### config.mk
export PLATFORM = ihp-sg13g2
export DESIGN_NAME = apb_regfile_slave
export DESIGN_NICKNAME = d
export VERILOG_FILES = /design/src/rtl/apb_regfile_slave.sv
export SDC_FILE = /design/constraint.sdc
export NUM_CORES = 1
export LEC_CHECK = 0
export ABC_CLOCK_PERIOD_IN_PS = 3450
export BUFFER_PORTS_ARGS = -buffer_cell sg13g2_buf_2
export CORE_MARGIN = 20
export CORE_UTILIZATION = 30
export DETAILED_ROUTE_END_ITERATION = 10
export GPL_TIMING_DRIVEN = 0
export SETUP_SLACK_MARGIN = 0.2
export SLEW_MARGIN = 10
export SYNTH_ARGS = -nofsm -noshare
export SYNTH_HDL_FRONTEND = slang
export SYNTH_SLANG_ARGS = --single-unit
### constraint.sdc
create_clock -name PCLK -period 3.45 [get_ports PCLK]
set_input_delay 0.1725 -clock PCLK [delete_from_list [all_inputs] [get_ports PCLK]]
set_output_delay 0.1725 -clock PCLK [all_outputs]
set_load 0.01 [all_outputs]
### src/rtl/apb_regfile_slave.sv
// APB4 register-file slave: NUM_REGS word registers with byte strobes,
// programmable wait states, hardware-fed read-only registers and PSLVERR.
module apb_regfile_slave #(
  parameter int unsigned          DATA_W      = 32,
  parameter int unsigned          ADDR_W      = 8,
  parameter int unsigned          NUM_REGS    = 4,
  parameter int unsigned          WAIT_STATES = 0,
  parameter logic [NUM_REGS-1:0]  RO_MASK     = '0,
  parameter logic [DATA_W-1:0]    RESET_VAL   = '0
) (
  input  logic                         PCLK,
  input  logic                         PRESETn,
  input  logic                         PSEL,
  input  logic                         PENABLE,
  input  logic                         PWRITE,
  input  logic [ADDR_W-1:0]            PADDR,
  input  logic [DATA_W-1:0]            PWDATA,
  input  logic [DATA_W/8-1:0]          PSTRB,
  output logic [DATA_W-1:0]            PRDATA,
  output logic                         PREADY,
  output logic                         PSLVERR,
  input  logic [NUM_REGS*DATA_W-1:0]   ro_in,
  output logic [NUM_REGS*DATA_W-1:0]   reg_q
);

  localparam int unsigned STRB_W     = DATA_W / 8;
  localparam int unsigned BYTE_SHIFT = (STRB_W > 1) ? $clog2(STRB_W) : 0;
  localparam logic [ADDR_W-1:0] LO_MASK = ADDR_W'((1 << BYTE_SHIFT) - 1);

  // The setup phase is decoded straight from the bus (PSEL & !PENABLE), so the
  // register only needs to know whether the current cycle is an access phase.
  // This gives the 2+WAIT_STATES cycle transfer with PREADY combinational.
  typedef enum logic [0:0] {
    IDLE   = 1'b0,
    ACCESS = 1'b1
  } state_t;

  state_t              state, state_nxt;
  logic [3:0]          wait_cnt;
  logic [DATA_W-1:0]   regs [NUM_REGS];

  logic [ADDR_W-1:0]   idx;
  logic [ADDR_W:0]     idx_ext;
  logic                misaligned;
  logic                out_of_range;
  logic                ro_hit;
  logic                error;
  logic [DATA_W-1:0]   rd_val;
  logic                wr_commit;

  assign idx          = PADDR >> BYTE_SHIFT;
  assign idx_ext      = {1'b0, idx};
  assign misaligned   = (PADDR & LO_MASK) != '0;
  assign out_of_range = idx_ext >= (ADDR_W+1)'(NUM_REGS);
  assign error        = misaligned | out_of_range | (PWRITE & ro_hit);

  assign PREADY    = (state == ACCESS) & PSEL & PENABLE & (wait_cnt == 4'(WAIT_STATES));
  assign PSLVERR   = PREADY & error;
  assign wr_commit = PREADY & PWRITE & ~error;
  assign PRDATA    = (PREADY & ~PWRITE & ~error) ? rd_val : '0;

  // Select the addressed register's read value and read-only flag.
  always_comb begin
    ro_hit = 1'b0;
    rd_val = '0;
    for (int unsigned i = 0; i < NUM_REGS; i++) begin
      if (idx == ADDR_W'(i)) begin
        ro_hit = RO_MASK[i];
        rd_val = RO_MASK[i] ? ro_in[i*DATA_W +: DATA_W] : regs[i];
      end
    end
  end

  // Next-state logic for the access tracker.
  always_comb begin
    state_nxt = state;
    if (!PSEL) begin
      state_nxt = IDLE;
    end else begin
      case (state)
        IDLE:    if (!PENABLE) state_nxt = ACCESS;
        ACCESS:  if (PREADY)   state_nxt = IDLE;
        default: state_nxt = IDLE;
      endcase
    end
  end

  // State register and wait-state counter.
  always_ff @(posedge PCLK or negedge PRESETn) begin
    if (!PRESETn) begin
      state    <= IDLE;
      wait_cnt <= '0;
    end else begin
      state <= state_nxt;
      if ((state == ACCESS) & PSEL & PENABLE & ~PREADY)
        wait_cnt <= wait_cnt + 4'd1;
      else
        wait_cnt <= '0;
    end
  end

  // Byte-strobed register writes on the completing edge of a good write.
  always_ff @(posedge PCLK or negedge PRESETn) begin
    if (!PRESETn) begin
      for (int unsigned i = 0; i < NUM_REGS; i++)
        regs[i] <= RESET_VAL;
    end else if (wr_commit) begin
      for (int unsigned i = 0; i < NUM_REGS; i++) begin
        if (idx == ADDR_W'(i) && !RO_MASK[i]) begin
          for (int unsigned b = 0; b < STRB_W; b++) begin
            if (PSTRB[b])
              regs[i][b*8 +: 8] <= PWDATA[b*8 +: 8];
          end
        end
      end
    end
  end

  // Register contents view: read-only slices follow the hardware inputs.
  for (genvar g = 0; g < NUM_REGS; g++) begin : g_reg_q
    assign reg_q[g*DATA_W +: DATA_W] = RO_MASK[g] ? ro_in[g*DATA_W +: DATA_W] : regs[g];
  end

endmodule

### ihp-sg13g2_excerpts/config.mk
# Some lines of ihp-sg13g2/config.mk
# The design's config.mk overrides what is set with ?=.
export DONT_USE_CELLS += \
sg13g2_lgcp_1 \
sg13g2_sighold \
sg13g2_slgcp_1 \
sg13g2_dfrbp_2
export MIN_ROUTING_LAYER    ?= Metal2
export MAX_ROUTING_LAYER    ?= Metal5
### ihp-sg13g2_excerpts/tech.lef
# Some lines of ihp-sg13g2/lef/sg13g2_tech.lef
LAYER Metal2
  TYPE ROUTING ;
  DIRECTION VERTICAL ;
  PITCH 0.48 ;
  WIDTH 0.20 ;
END Metal2
LAYER Metal3
  TYPE ROUTING ;
  DIRECTION HORIZONTAL ;
  PITCH 0.42 ;
  WIDTH 0.20 ;
END Metal3
LAYER Metal4
  TYPE ROUTING ;
  DIRECTION VERTICAL ;
  PITCH 0.48 ;
  WIDTH 0.20 ;
END Metal4
LAYER Metal5
  TYPE ROUTING ;
  DIRECTION HORIZONTAL ;
  PITCH 0.42 ;
  WIDTH 0.20 ;
END Metal5
# Some lines of ihp-sg13g2/lef/sg13g2_stdcell.lef
SITE CoreSite
  CLASS CORE ;
  SIZE 0.48 BY 3.78 ;
END CoreSite
### ihp-sg13g2_excerpts/setRC.tcl
# Some lines of ihp-sg13g2/setRC.tcl
# Resistance in kohm and capacitance in pF, per um of wire. Final timing uses extracted values instead.
set_layer_rc -layer Metal2 -resistance 2.53519E-03 -capacitance 1.69121E-04
set_layer_rc -layer Metal3 -resistance 1.54329E-03 -capacitance 1.82832E-04
set_layer_rc -layer Metal4 -resistance 6.31424E-04 -capacitance 1.66454E-04
set_layer_rc -layer Metal5 -resistance 6.84051E-04 -capacitance 8.57431E-05
set_wire_rc -signal -resistance 2.07259E-03 -capacitance 1.73072E-04
set_wire_rc -clock -resistance 2.48603E-03 -capacitance 1.44812E-04
### ihp-sg13g2_excerpts/cells.lib
/* Excerpt of the cell library that the flow read, with its values unchanged. It holds, for a
   selection of cell families, the type with the most instances after synthesis (run 1). Some cells
   of the worst setup path after layout (run 1) are included. Delay tables are given for some arcs
   of that path. The other tables are samples, cut to their first index points. Other cells,
   attributes and tables are omitted. */
/* ihp-sg13g2/lib/sg13g2_stdcell_typ_1p20V_25C.lib */
library (sg13g2_stdcell_typ_1p20V_25C) {
  delay_model : table_lookup;
  capacitive_load_unit (1,pf);
  leakage_power_unit : "1pW";
  time_unit : "1ns";
  voltage_unit : "1V";
  input_threshold_pct_fall : 50;
  input_threshold_pct_rise : 50;
  nom_temperature : 25;
  nom_voltage : 1.2;
  output_threshold_pct_fall : 50;
  output_threshold_pct_rise : 50;
  slew_lower_threshold_pct_fall : 20;
  slew_lower_threshold_pct_rise : 20;
  slew_upper_threshold_pct_fall : 80;
  slew_upper_threshold_pct_rise : 80;
  operating_conditions (sg13g2_stdcell_typ_1p20V_25C) {
    process : 1;
    temperature : 25;
    voltage : 1.2;
  }
  lu_table_template (TIMING_DELAY_7x7ds1) {
    variable_1 : input_net_transition;
    variable_2 : total_output_net_capacitance;
  }
  power_lut_template (passive_POWER_7x1ds1) {
    variable_1 : input_transition_time;
  }
  cell (sg13g2_and2_1) {
    area : 9.072;
    cell_leakage_power : 137.61;
    pin (X) {
      direction : "output";
      function : "(A*B)";
    }
    pin (A) {
      direction : "input";
      capacitance : 0.00254256;
      rise_capacitance : 0.00254437;
      fall_capacitance : 0.00254074;
    }
    pin (B) {
      direction : "input";
      capacitance : 0.00253612;
      rise_capacitance : 0.0025895;
      fall_capacitance : 0.00248274;
    }
  }
  cell (sg13g2_buf_8) {
    area : 23.5872;
    pin (X) {
      direction : "output";
      function : "A";
      timing () {
        related_pin : "A";
        timing_sense : positive_unate;
        timing_type : combinational;
        cell_fall (TIMING_DELAY_7x7ds1) {
          index_1 ("0.0186, 0.0966, 0.174, 0.3294, 0.6408, 1.263, 2.5074");
          index_2 ("0.001, 0.1872, 0.312, 0.5184, 0.864, 1.44, 2.4");
          values ( \
            "0.0630408, 0.128584, 0.164302, 0.222447, 0.319423, 0.480942, 0.749679", \
            "0.100198, 0.166951, 0.202729, 0.260967, 0.357986, 0.519298, 0.787991", \
            "0.124937, 0.193854, 0.229647, 0.287936, 0.384826, 0.546217, 0.814808", \
            "0.160674, 0.234479, 0.270332, 0.328381, 0.425315, 0.58644, 0.855168", \
            "0.209615, 0.292884, 0.329405, 0.386781, 0.483137, 0.643491, 0.912004", \
            "0.270826, 0.368124, 0.405768, 0.465241, 0.5607, 0.720198, 0.98756", \
            "0.347584, 0.465706, 0.509064, 0.569767, 0.666411, 0.82741, 1.09411" \
          );
        }
      }
    }
    pin (A) {
      direction : "input";
      capacitance : 0.00856578;
      rise_capacitance : 0.00870885;
      fall_capacitance : 0.00842272;
    }
  }
  cell (sg13g2_dfrbpq_1) {
    area : 48.9888;
    cell_leakage_power : 510.516;
    pin (Q) {
      direction : "output";
      function : "IQ";
      timing () {
        related_pin : "CLK";
        timing_sense : non_unate;
        timing_type : rising_edge;
        cell_fall (TIMING_DELAY_7x7ds1) {
          index_1 ("0.0186, 0.0966, 0.174, 0.3294, 0.6408, 1.263, 2.5074");
          index_2 ("0.001, 0.0234, 0.039, 0.0648, 0.108, 0.18, 0.3");
          values ( \
            "0.154285, 0.209118, 0.243731, 0.300859, 0.396453, 0.555453, 0.820278", \
            "0.191894, 0.246853, 0.281603, 0.338701, 0.434144, 0.593605, 0.857955", \
            "0.217177, 0.272107, 0.306819, 0.363899, 0.459339, 0.618299, 0.883161", \
            "0.253708, 0.308658, 0.343414, 0.400468, 0.495945, 0.654813, 0.919667", \
            "0.304544, 0.359502, 0.394272, 0.451322, 0.546755, 0.705678, 0.97054", \
            "0.373717, 0.428682, 0.463415, 0.520528, 0.615938, 0.774976, 1.03977", \
            "0.460282, 0.51517, 0.549932, 0.607023, 0.702482, 0.861511, 1.12629" \
          );
        }
      }
    }
    pin (CLK) {
      direction : "input";
      capacitance : 0.00276968;
      rise_capacitance : 0.00296935;
      fall_capacitance : 0.00253673;
      internal_power () {
        rise_power (passive_POWER_7x1ds1) {
          index_1 ("0.0186, 0.0966, 0.174");
          values ( \
            "0.0110468, 0.0106605, 0.0106869" \
          );
        }
      }
    }
    pin (D) {
      direction : "input";
      capacitance : 0.00141962;
      rise_capacitance : 0.00140953;
      fall_capacitance : 0.00142972;
    }
    pin (RESET_B) {
      direction : "input";
      capacitance : 0.00508666;
      rise_capacitance : 0.00509659;
      fall_capacitance : 0.00507838;
    }
    ff (IQ,IQN) {
      clear : "RESET_B'";
      clocked_on : "CLK";
      next_state : "D";
    }
  }
  cell (sg13g2_mux2_1) {
    area : 18.144;
    cell_leakage_power : 246.339;
    pin (X) {
      direction : "output";
      function : "(!S*A0)+(S*A1)";
    }
    pin (A0) {
      direction : "input";
      capacitance : 0.00278055;
      rise_capacitance : 0.00282301;
      fall_capacitance : 0.00273808;
    }
    pin (A1) {
      direction : "input";
      capacitance : 0.00288461;
      rise_capacitance : 0.0029269;
      fall_capacitance : 0.00284232;
    }
    pin (S) {
      direction : "input";
      capacitance : 0.00505031;
      rise_capacitance : 0.00509659;
      fall_capacitance : 0.00500403;
    }
  }
}
# Word-level counts from Yosys, hierarchy flattened
# Cells that the tools add are included.
totals:
  regBits: 133
  inputBits: 177
  output_inout_bits: 162
op_classes:
  add_sub_neg: 1
  n_reduce_logical: 19
  muxes: 10
  n_bitwise: 14
  magnitude_cmp: 1
  eq_ne: 3
ops:
  columns: ["op", "count"]
  rows:
  - ["32-bit two-way mux", 5]
  - ["3-bit AND reduction", 16]
  - ["6-bit by 2-bit == test with 1-bit output, second input constant", 2]
  - ["1-bit bitwise AND", 9]
  - ["8-bit logical NOT", 1]
  - ["8-bit nonzero test", 1]
  - ["6-bit by 1-bit == test with 1-bit output, second input constant", 1]
  - ["6-bit by 3-bit >= comparator with 1-bit output, second input constant", 1]
  - ["4-bit by 1-bit adder with 4-bit output, second input constant", 1]
  - ["4-bit logical NOT", 1]
  - ["4-bit two-way mux", 1]
  - ["1-bit inverter", 4]
  - ["1-bit two-way mux", 3]
  - ["1-bit case mux with 2 select lines", 1]
  - ["1-bit OR", 1]

# Logic depth before layout (Yosys ltp)
# Gate-level depths: netlist (run 1).
depth:
  word_depth: 6
  mapped_depth: 7
  ltp_nobuf: 4

# Least setup slack after synthesis (run 1)
# Ideal clock, no wire load.
synth_path:
  path_kind: "register to output"
  startpoint: "register wait_cnt[0]"
  endpoint: "output PRDATA[10]"
  path_stages_with_launch: 8
  setup_slack_ps: 2183
  t_required_ps: 3277
  arrival_ps: 1095
  path_cell_list: "dfrbpq_1 > nor4_2 > nand4_1 > buf_4 > buf_8 > nor2_2 > buf_8 > and2_1"
synth_between:
  elab_chain_cells: 5
synth_rtl:
  columns: ["item", "line_no", "rtl"]
  rows:
  - ["start, declared", "39", "logic [3:0] wait_cnt;"]
  - ["start signal, assigned", "96", "wait_cnt <= wait_cnt + 4'd1;"]
  - ["4-bit logical NOT", "57", "assign PREADY = (state == ACCESS) & PSEL & PENABLE & (wait_cnt == 4'(WAIT_STATES));"]
  - ["1-bit bitwise AND", "57", null]
  - ["1-bit bitwise AND (2 in series)", "60", "assign PRDATA = (PREADY & ~PWRITE & ~error) ? rd_val : '0;"]
  - ["32-bit two-way mux", "60", null]
  - ["end, declared", "19", "output logic [DATA_W-1:0] PRDATA,"]
# Every way passes these cells.

# Worst setup path after layout (run 1)
layout_path:
  startpoint: "register wait_cnt[0]"
  endpoint: "output PRDATA[7]"
# The elaborated chain is that of the path after synthesis.

# Use of the excerpt's cells after synthesis (run 1)
synth_cells_by_type:
  columns: ["lib_cell", "count", "area_um2"]
  rows:
  - ["dfrbpq_1", 133, 6515.5]
  - ["mux2_1", 128, 2322.4]
  - ["and2_1", 35, 317.5]
  - ["buf_8", 13, 306.6]
  - ["types not in the excerpt (19)", 90, 1868.8]
  - ["all cells", 399, 11330.9]

# Worst setup path after layout (run 1), arc by arc
# Loads are pin plus wire capacitance. Wire resistance can move a delay away from a plain table lookup.
layout_path_start:
  path_kind: "register to output"
  launch_clk_at_ns: 0.3629
layout_path_arcs:
  columns: ["lib_cell", "arc", "edge_in_out", "wire_delay_in_ns", "input_transition_ns", "output_load_pF", "cell_delay_ns"]
  rows:
  - ["dfrbpq_1", "CLK to Q", "rise to fall", 0.0000, 0.0255, 0.0273, 0.2209]
  - ["nor4_2", "A to Y", "fall to rise", 0.0002, 0.0892, 0.0172, 0.2315]
  - ["nand4_1", "B to Y", "rise to fall", 0.0002, 0.1985, 0.0093, 0.1937]
  - ["buf_4", "A to X", "fall to fall", 0.0002, 0.1494, 0.0530, 0.1535]
  - ["buf_8", "A to X", "fall to fall", 0.0011, 0.0573, 0.0186, 0.0877]
  - ["buf_1", "A to X", "fall to fall", 0.0002, 0.0236, 0.0604, 0.1920]
  - ["nor2_2", "B to Y", "fall to rise", 0.0006, 0.1906, 0.0502, 0.2519]
  - ["buf_8", "A to X", "rise to rise", 0.0010, 0.2336, 0.0202, 0.1399]
  - ["buf_1", "A to X", "rise to rise", 0.0003, 0.0335, 0.0577, 0.2155]
  - ["and2_1", "A to X", "rise to rise", 0.0034, 0.2395, 0.0058, 0.1477]
  - ["buf_2", "A to X", "rise to rise", 0.0001, 0.0434, 0.0159, 0.0908]
layout_capture:
  arrival_ns: 2.2956
  t_required_ns: 3.2775
  setup_slack_ns: 0.9819

==> results of run 1 <==
[cells by family after synthesis]
logic type / share of synthesized area
AO/OA/AOI/OAI: 0.000801
XOR/XNOR: 0.00384
buffers and inverters: 0.0397
flip-flops: 0.575
AND/OR/NAND/NOR: 0.0681
multiplexers: 0.313
[worst register-to-register path: cells and delay by family (launching register included)]
family	cells	stage delay [ps]
simple gates	3	580
mux	1	170
buf+inv	4	560
flops	1	220
[routing by layer]
metal	track usage	vias up	wire (um)
Metal3	0.115	25	13400
Metal4	0	0	202
Metal5	0	-	0
Metal2	0.178	2151	16300
Metal1	-	2242	-
[power breakdown]
| group | internal (mW) | switching [mW] |
|---|---|---|
| sequential | 2.09 | 0.00202 |
| combinational | 0.0776 | 0.0683 |
| clock | 1.38 | 0.582 |
| total | 3.55 | 0.652 |
[area by class of cell]
type                    count  area, um^2
plain buffers              29         445
clock buffers              49        1500
clock inverters             5        27.2
fillers                  2128       21300
inverters                   1        5.44
multi-input cells         236        4370
flip-flops and latches    133        6520
repair buffers            267        2520
[worst paths after layout]
check	from	to
setup / recovery	wait_cnt[0]	PRDATA[7]
hold / removal	PWDATA[23]	reg_q[119]
setup reg to reg	wait_cnt[0]	reg_q[65]
hold reg to reg	reg_q[31]	reg_q[31]
max in group asynchronous	PRESETn	reg_q[121]
min in group asynchronous	PRESETn	reg_q[8]
[synthesized netlist by cell type]
cell type | instances | area [um^2]
and2_1 | 35 | 318
and3_1 | 1 | 12.7
buf_1 | 7 | 50.8
buf_2 | 8 | 72.6
buf_4 | 1 | 14.5
buf_8 | 13 | 307
dfrbpq_1 | 133 | 6520
inv_1 | 1 | 5.44
mux2_1 | 128 | 2320
mux4_1 | 32 | 1220
nand2_1 | 7 | 50.8
nand2b_1 | 2 | 18.1
nand3_1 | 2 | 18.1
nand4_1 | 1 | 10.9
nor2_1 | 4 | 29.0
nor2_2 | 1 | 10.9
nor3_1 | 4 | 36.3
nor3_2 | 9 | 147
nor4_1 | 1 | 10.9
nor4_2 | 5 | 109
o21ai_1 | 1 | 9.07
xnor2_1 | 1 | 14.5
xor2_1 | 2 | 29.0
[placed cells by master (no fill, tap or decap), types with 7 or more instances in the layout]
cell / n
buf_2: 218
mux4_1: 32
and2_1: 35
buf_16: 16
buf_1: 42
mux2_1: 128
nand2_1: 7
dfrbpq_1: 133
nor3_2: 9
dlygate4sd3_1: 22
buf_8: 46
[timing repair]
action,in CTS,in global routing
setup buffers,0,0
hold buffers,20,2
hold endpoints to repair,33,2
[sequential cells by signal, indices dropped and copies added, names as in the netlist]
| register | cells |
|---|---|
| reg_q | 128 |
| state | 1 |
| wait_cnt | 4 |
[stage by stage]
step / cell area (um^2) / worst slack (ps) / hold slack (ps)
floorplan: 11300 / 2180 / 259
global placement: 13200 / 1440 / 315
detailed placement: 13500 / 1260 / 321
CTS: 15300 / 853 / 1.29
global route: 15400 / 707 / 0.267
finish: 15400 / 982 / 25.9
==> run summary, run 1 <==
CP max stage delay - 250 ps
Bufs on Longest Clock Path - 3
Pleak - 1460 nW
worst endpoint required time - 3280 ps
clock tree root buffer cell - buf_8
Buffers & Inverters on Critical Path - 6
TritonCTS Buffers - 49
crit-path leading delay family - buffers and inverters
initial antenna violation count - 0
Pins Over Slew Limit - 0
gr usage total - 0.0714
IO buf count - 210
CTS tree - built
DRT Pass-1 Iters - 4
Worst Hold Depth - 2
Slew headroom - 0.809
number of synthesized register bits - 133
ratio of final minimum period to clock period - 0.715
initial drt markers - 178
WS Path Type - register to primary output
Fin. Hold Viols - 0
routed vias - 4418
VDD IR-drop max - 3600 uV
Clock Sinks - 133
status - finished, violations left
# Taps - 0
Area Overhead vs Synth - 35.7%
antenna diode count - 0
failing checks - max-fanout violations
P per Cell Area - 273 nW/um^2
reg-to-reg slack, setup - 1790 ps
via/cell ratio - 6.14
Final ANT Viol Nets - 0
setup TNS - 0 ps
R2R depth - 8
fmax - 0.405 GHz
final setup skew - 5.07 ps
Data arrival, critical path - 2300 ps
final wirelength - 29.9 mm
worst hold path class - input port to register
critical path peak fanout - 8
startpoint types - register
initial core utilization - 0.309
die area - 54900 um^2
WL/cell - 41.5 um
HPWL after detailed placement - 22.8 mm
CP endpoint kind - primary output
critical path depth in cells - 10
IO Count - 339
worst-margin pin slew - 478 ps
RSZ-0062 raised after global routing - false
row cnt - 50
total of max-cap violations - 0
cell area after synthesis - 11300 um^2
Post-Synthesis Cells - 399
PostCTS Resize Cnt - 0
library cells used by synthesis - 23
Final Critical Period - 2470 ps
Remaining DRCs - 0
post-synthesis sequential area ratio - 0.575
RD Place Congestion - 0.588
fraction of layout cells with a size suffix above 1 - 0.411
clk slew on worst S/H paths - 30 ps
Worst-Skew Late Latency - 360 ps
vias in the first global route - 5015
die height - 234 um
count of warnings emitted by yosys - 1
final setup fails - 0
Core Footprint - 36700 um^2
largest net degree at the start of global routing - 17
max-fanout violation count - 1
placed cells - 644
H-tree levels - 5
final core utilization - 0.420
final std cells w/o fill - 720
Tot Pwr - 4.20 mW
syn nets - 576
critical path's slowest cell - nor2_2
Horiz. Die Dim - 234 um
CP Cell Sequence - nor4_2, nand4_1, buf_4, buf_8, buf_1, nor2_2, buf_8, buf_1, and2_1, buf_2
Overflow after GRT - 0
Nets - 894
mean post-synth cell area - 28.4 um^2
first-pass GRT wire length - 42.7 mm
Note: power is estimated with default switching activity, not from simulation.
==> run 2, diff against run 1 <==
ABC_CLOCK_PERIOD_IN_PS = 2200   (was 3450)
clock period = 2.2 ns   (was 3.45 ns; I/O delays follow)
==> run summary, run 2 (synthesized netlist as in run 1, its figures left out) <==
RD Place Congestion - 0.588
Data arrival, critical path - 1720 ps
via/cell ratio - 6.11
most frequent cells in the layout - buf_2, dfrbpq_1, mux2_1
vias in the first global route - 5094
Reg power frac - 0.498
clock power share - 0.465
max FFs per register - 128
fill count - 2111
startpoint types - register
Core Footprint - 36700 um^2
Post-DP Area - 13500 um^2
crit-path leading delay family - buffers and inverters
Overflow after GRT - 0
antenna diode count - 0
reg-to-reg slack, setup - 660 ps
CP most frequent cell - buf_8
final std cells w/o fill - 738
initial core utilization - 0.309
final wirelength - 30.3 mm
TritonCTS Buffers - 49
die height - 234 um
max-fanout violation count - 1
CP Cell Sequence - nor4_2, nand4_1, buf_4, buf_8, buf_8, nor2_2, buf_8, buf_8, buf_8, and2_1, buf_2
Worst-Skew Late Latency - 360 ps
commonest non-fill, non-tap cell in the layout - buf_2
initial drt markers - 205
IO Count - 339
initial antenna violation count - 0
fin area - 15700 um^2
Logic pwr share - 0.037
clk slew on worst S/H paths - 20 ps
setup TNS - 0 ps
ratio of final minimum period to clock period - 0.833
Nets - 912
CP endpoint kind - primary output
WL/cell - 41.0 um
placed cells - 644
Horiz. Die Dim - 234 um
Area Overhead vs Synth - 38.7%
Pleak - 1450 nW
fraction of layout cells with a size suffix above 1 - 0.409
final setup fails - 0
IO buf count - 210
Metal2 wire length - 16.6 mm
DRT Pass-1 Iters - 4
VDD IR-drop max - 5630 uV
critical path's slowest cell - dfrbpq_2
total of max-cap violations - 0
Tot Pwr - 6.60 mW
final setup skew - 5.76 ps
worst hold margin - 200 ps
# Taps - 0
P per Cell Area - 420 nW/um^2
Metal3 routed WL - 13.6 mm
Pins Over Slew Limit - 0
Buffers & Inverters on Critical Path - 7
Clock Sinks - 133
RSZ-0062 raised after global routing - false
Final ANT Viol Nets - 0
Final Critical Period - 1830 ps
worst endpoint required time - 2090 ps
Slew headroom - 0.807
Psw - 1.03 mW
H-tree levels - 5
CP max stage delay - 200 ps
clock tree root buffer cell - buf_8
HPWL after detailed placement - 22.8 mm
row cnt - 50
Fin. Hold Viols - 0
failing checks - max-fanout violations
status - finished, violations left
largest net degree at the start of global routing - 17
worst hold path class - input port to async pin
WS Path Type - register to primary output
critical path peak fanout - 8
CTS tree - built
first-pass GRT wire length - 43.3 mm
Remaining DRCs - 0
Bufs on Longest Clock Path - 3
fmax - 0.546 GHz
die area - 54900 um^2
Int Pwr - 5.58 mW
Sw Ratio - 0.156
routed vias - 4507
DR WL Metal4 - 130 um
worst-margin pin slew - 485 ps
gr usage total - 0.0722
[run 2: cell types whose count changed in the layout (fill, tap and decap cells not counted), sizes merged]
cell,delta
buf,+5
dlygate4sd3,+13
[run 2: worst paths after layout]
kind | from | end | cells after the start
worst min-delay path | PRESETn | reg_q[8] | 2
worst min register to register | reg_q[7] | reg_q[7] | 1
min in group PCLK | PSTRB[3] | reg_q[122] | 5
worst max-delay path | wait_cnt[1] | PRDATA[1] | 11
max in group asynchronous | PRESETn | reg_q[121] | 6
worst max register to register | wait_cnt[1] | reg_q[11] | 7
[run 2: through the flow]
stage	setup slack, ps	utilization
global placement	252	0.361
CTS	211	0.427
floorplan	961	-
finish	368	0.429
detailed placement	68.4	0.368
global route	210	0.429
[run 2: metal layers]
layer,vias up,GRT usage,share of wire
Metal5,-,0,0
Metal4,0,0,0.0043
Metal3,20,0.115,0.45
Metal2,2211,0.181,0.55
Metal1,2276,-,-
[run 2: layout make-up]
class	count	area, um^2	area share
clock buffers	49	1500	0.0957
inverters	1	5.44	0.000346
repair buffers	285	2850	0.181
clock inverters	5	27.2	0.00173
plain buffers	29	445	0.0283
flip-flops and latches	133	6520	0.415
multi-input cells	236	4370	0.278
[run 2: power groups by stage]
stage	clock (mW)	combinational (mW)	sequential, mW
3_5_place_dp	0	0.207	3.31
3_3_place_gp	0	0.185	3.32
5_1_grt	3.23	0.260	3.28
4_1_cts	3.11	0.246	3.28
6_report	3.07	0.244	3.29
2_1_floorplan	0	0.0915	3.31
[run 2: what timing repair did]
action	in CTS	in global routing
pin swaps	3	3
setup buffers	4	1
hold endpoints to repair	133	0
resized for setup	7	6
hold buffers	35	0
setup endpoints to repair	32	24
==> run 3, diff against run 2 <==
ABC_CLOCK_PERIOD_IN_PS = 1500   (was 2200)
clock period = 1.5 ns   (was 2.2 ns; I/O delays follow)
==> run summary, run 3 (synthesized netlist as in run 1, its figures left out) <==
CP Cell Sequence - nor4_2, buf_1, buf_1, buf_1, buf_1, buf_1, buf_1, buf_1, buf_1, buf_1, buf_2, buf_2, buf_2, buf_2, and2_1, and2_1, buf_2
DRT Pass-1 Iters - 4
initial antenna violation count - 0
clock power share - 0.465
CP endpoint kind - primary output
final setup skew - 6.27 ps
IO buf count - 210
Pins Over Slew Limit - 0
worst-margin pin slew - 339 ps
initial core utilization - 0.309
Logic pwr share - 0.037
worst hold path class - input port to async pin
min setup slack post-route - -520 ps
commonest non-fill, non-tap cell in the layout - buf_2
Data arrival, critical path - 1940 ps
status - finished, violations left
DR WL Metal4 - 264 um
startpoint types - register
via/cell ratio - 6.06
H-tree levels - 5
final wirelength - 30.8 mm
critical path's slowest cell - dfrbpq_2
Overflow after GRT - 0
Final Critical Period - 2020 ps
P per Cell Area - 598 nW/um^2
gr usage total - 0.0735
Sw Ratio - 0.155
first-pass GRT wire length - 44.2 mm
Final ANT Viol Nets - 0
worst hold margin - 159 ps
Core Footprint - 36700 um^2
fraction of layout cells with a size suffix above 1 - 0.421
Metal3 routed WL - 13.5 mm
Nets - 931
fill count - 2080
vias in the first global route - 5170
RSZ-0062 raised after global routing - true
worst endpoint required time - 1420 ps
WS Path Type - register to primary output
pre-CTS setup slack - -597 ps
fmax - 0.495 GHz
max-fanout violation count - 1
Fin. Hold Viols - 0
critical path peak fanout - 2
ratio of final minimum period to clock period - 1.35
WL/cell - 40.7 um
initial drt markers - 282
VDD IR-drop max - 8350 uV
Remaining DRCs - 0
die height - 234 um
IO Count - 339
TritonCTS Buffers - 49
Metal2 wire length - 17.0 mm
clock tree root buffer cell - buf_8
Slew headroom - 0.865
Reg power frac - 0.498
antenna diode count - 0
row cnt - 50
final setup fails - 45
most frequent cells in the layout - buf_2, dfrbpq_1, mux2_1
Clock Sinks - 133
Bufs on Longest Clock Path - 3
CTS tree - built
total of max-cap violations - 0
clk slew on worst S/H paths - 30 ps
routed vias - 4587
Worst-Skew Late Latency - 370 ps
RD Place Congestion - 0.588
CP most frequent cell - buf_1
top sig layer - Metal4
Horiz. Die Dim - 234 um
Pleak - 1430 nW
max FFs per register - 128
HPWL after detailed placement - 22.8 mm
crit-path leading delay family - buffers and inverters
largest net degree at the start of global routing - 17
Int Pwr - 8.18 mW
final core utilization - 0.442
die area - 54900 um^2
setup TNS - -11710 ps
# Taps - 0
failing checks - max-fanout violations, negative setup slack
Area Overhead vs Synth - 43.0%
Buffers & Inverters on Critical Path - 14
CP max stage delay - 180 ps
Psw - 1.51 mW
run 3: changes by cell type in the layout (fill, tap and decap cells not counted):
cell,before,now
buf_1,42,51
buf_16,16,24
buf_2,218,219
buf_4,1,2
buf_8,51,52
dfrbpq_1,132,129
dfrbpq_2,1,4
dlygate4sd3_1,35,34
nor3_1,4,1
nor3_2,9,12
run 3: worst register-to-register path, stage by stage, from the launching register on:
cell and delay (ps):
dfrbpq_2 180, nor4_2 180, buf_1 110, buf_1 70, buf_1 70, buf_1 70
buf_1 80, buf_1 80, buf_1 60, buf_1 60, buf_1 70, buf_2 80
buf_2 70, buf_2 70, buf_2 70, buf_1 80, o21ai_1 60, and2_1 80
run 3: power groups by stage:
stage / combinational [mW] / clock (mW) / sequential, mW
after floorplan: 0.134 / 0 / 4.86
after global placement: 0.271 / 0 / 4.87
after detailed placement: 0.303 / 0 / 4.86
after CTS: 0.359 / 4.57 / 4.82
after global routing: 0.382 / 4.74 / 4.82
final: 0.359 / 4.51 / 4.82
run 3: area by class of cell:
type | count | area [um^2] | share of cell area
Timing Repair Buffer | 304 | 3140 | 0.194
Clock inverter | 5 | 27.2 | 0.00168
Multi-Input combinational cell | 236 | 4390 | 0.271
Sequential cell | 133 | 6520 | 0.403
Clock buffer | 49 | 1500 | 0.0929
Buffer | 29 | 611 | 0.0377
Inverter | 1 | 5.44 | 0.000336
run 3: path summary, 6_finish.rpt:
kind	slack, ps	start	depth (start not counted)	to
setup / recovery	-520	wait_cnt[1]	17	PSLVERR
hold reg to reg	310	wait_cnt[0]	1	wait_cnt[0]
setup reg to reg	-160	wait_cnt[1]	17	state
min in group PCLK	180	PADDR[2]	5	reg_q[13]
max in group asynchronous	430	PRESETn	6	reg_q[121]
hold / removal	160	PRESETn	2	reg_q[8]
run 3: routing by layer:
metal / up-vias / track usage
Metal1: 2312 / -
Metal2: 2237 / 0.186
Metal3: 38 / 0.116
Metal4: 0 / 0
Metal5: - / 0
run 3: per-stage QoR:
step           instances  total power [mW]  area, um^2
6_report             757              9.68       16200
5_1_grt              757              9.94       16200
4_1_cts              755              9.74       16200
3_5_place_dp         644              5.16       13500
3_3_place_gp         609              5.14       13200
2_1_floorplan        399              5.00       11300
run 3: repair_timing:
item                                   CTS  global route
gates resized for setup                 49             6
setup endpoints to repair              160           164
setup buffers                           23             2
endpoints found under the hold margin  133             0
hold buffers                            34             0
pin swaps                               17             3
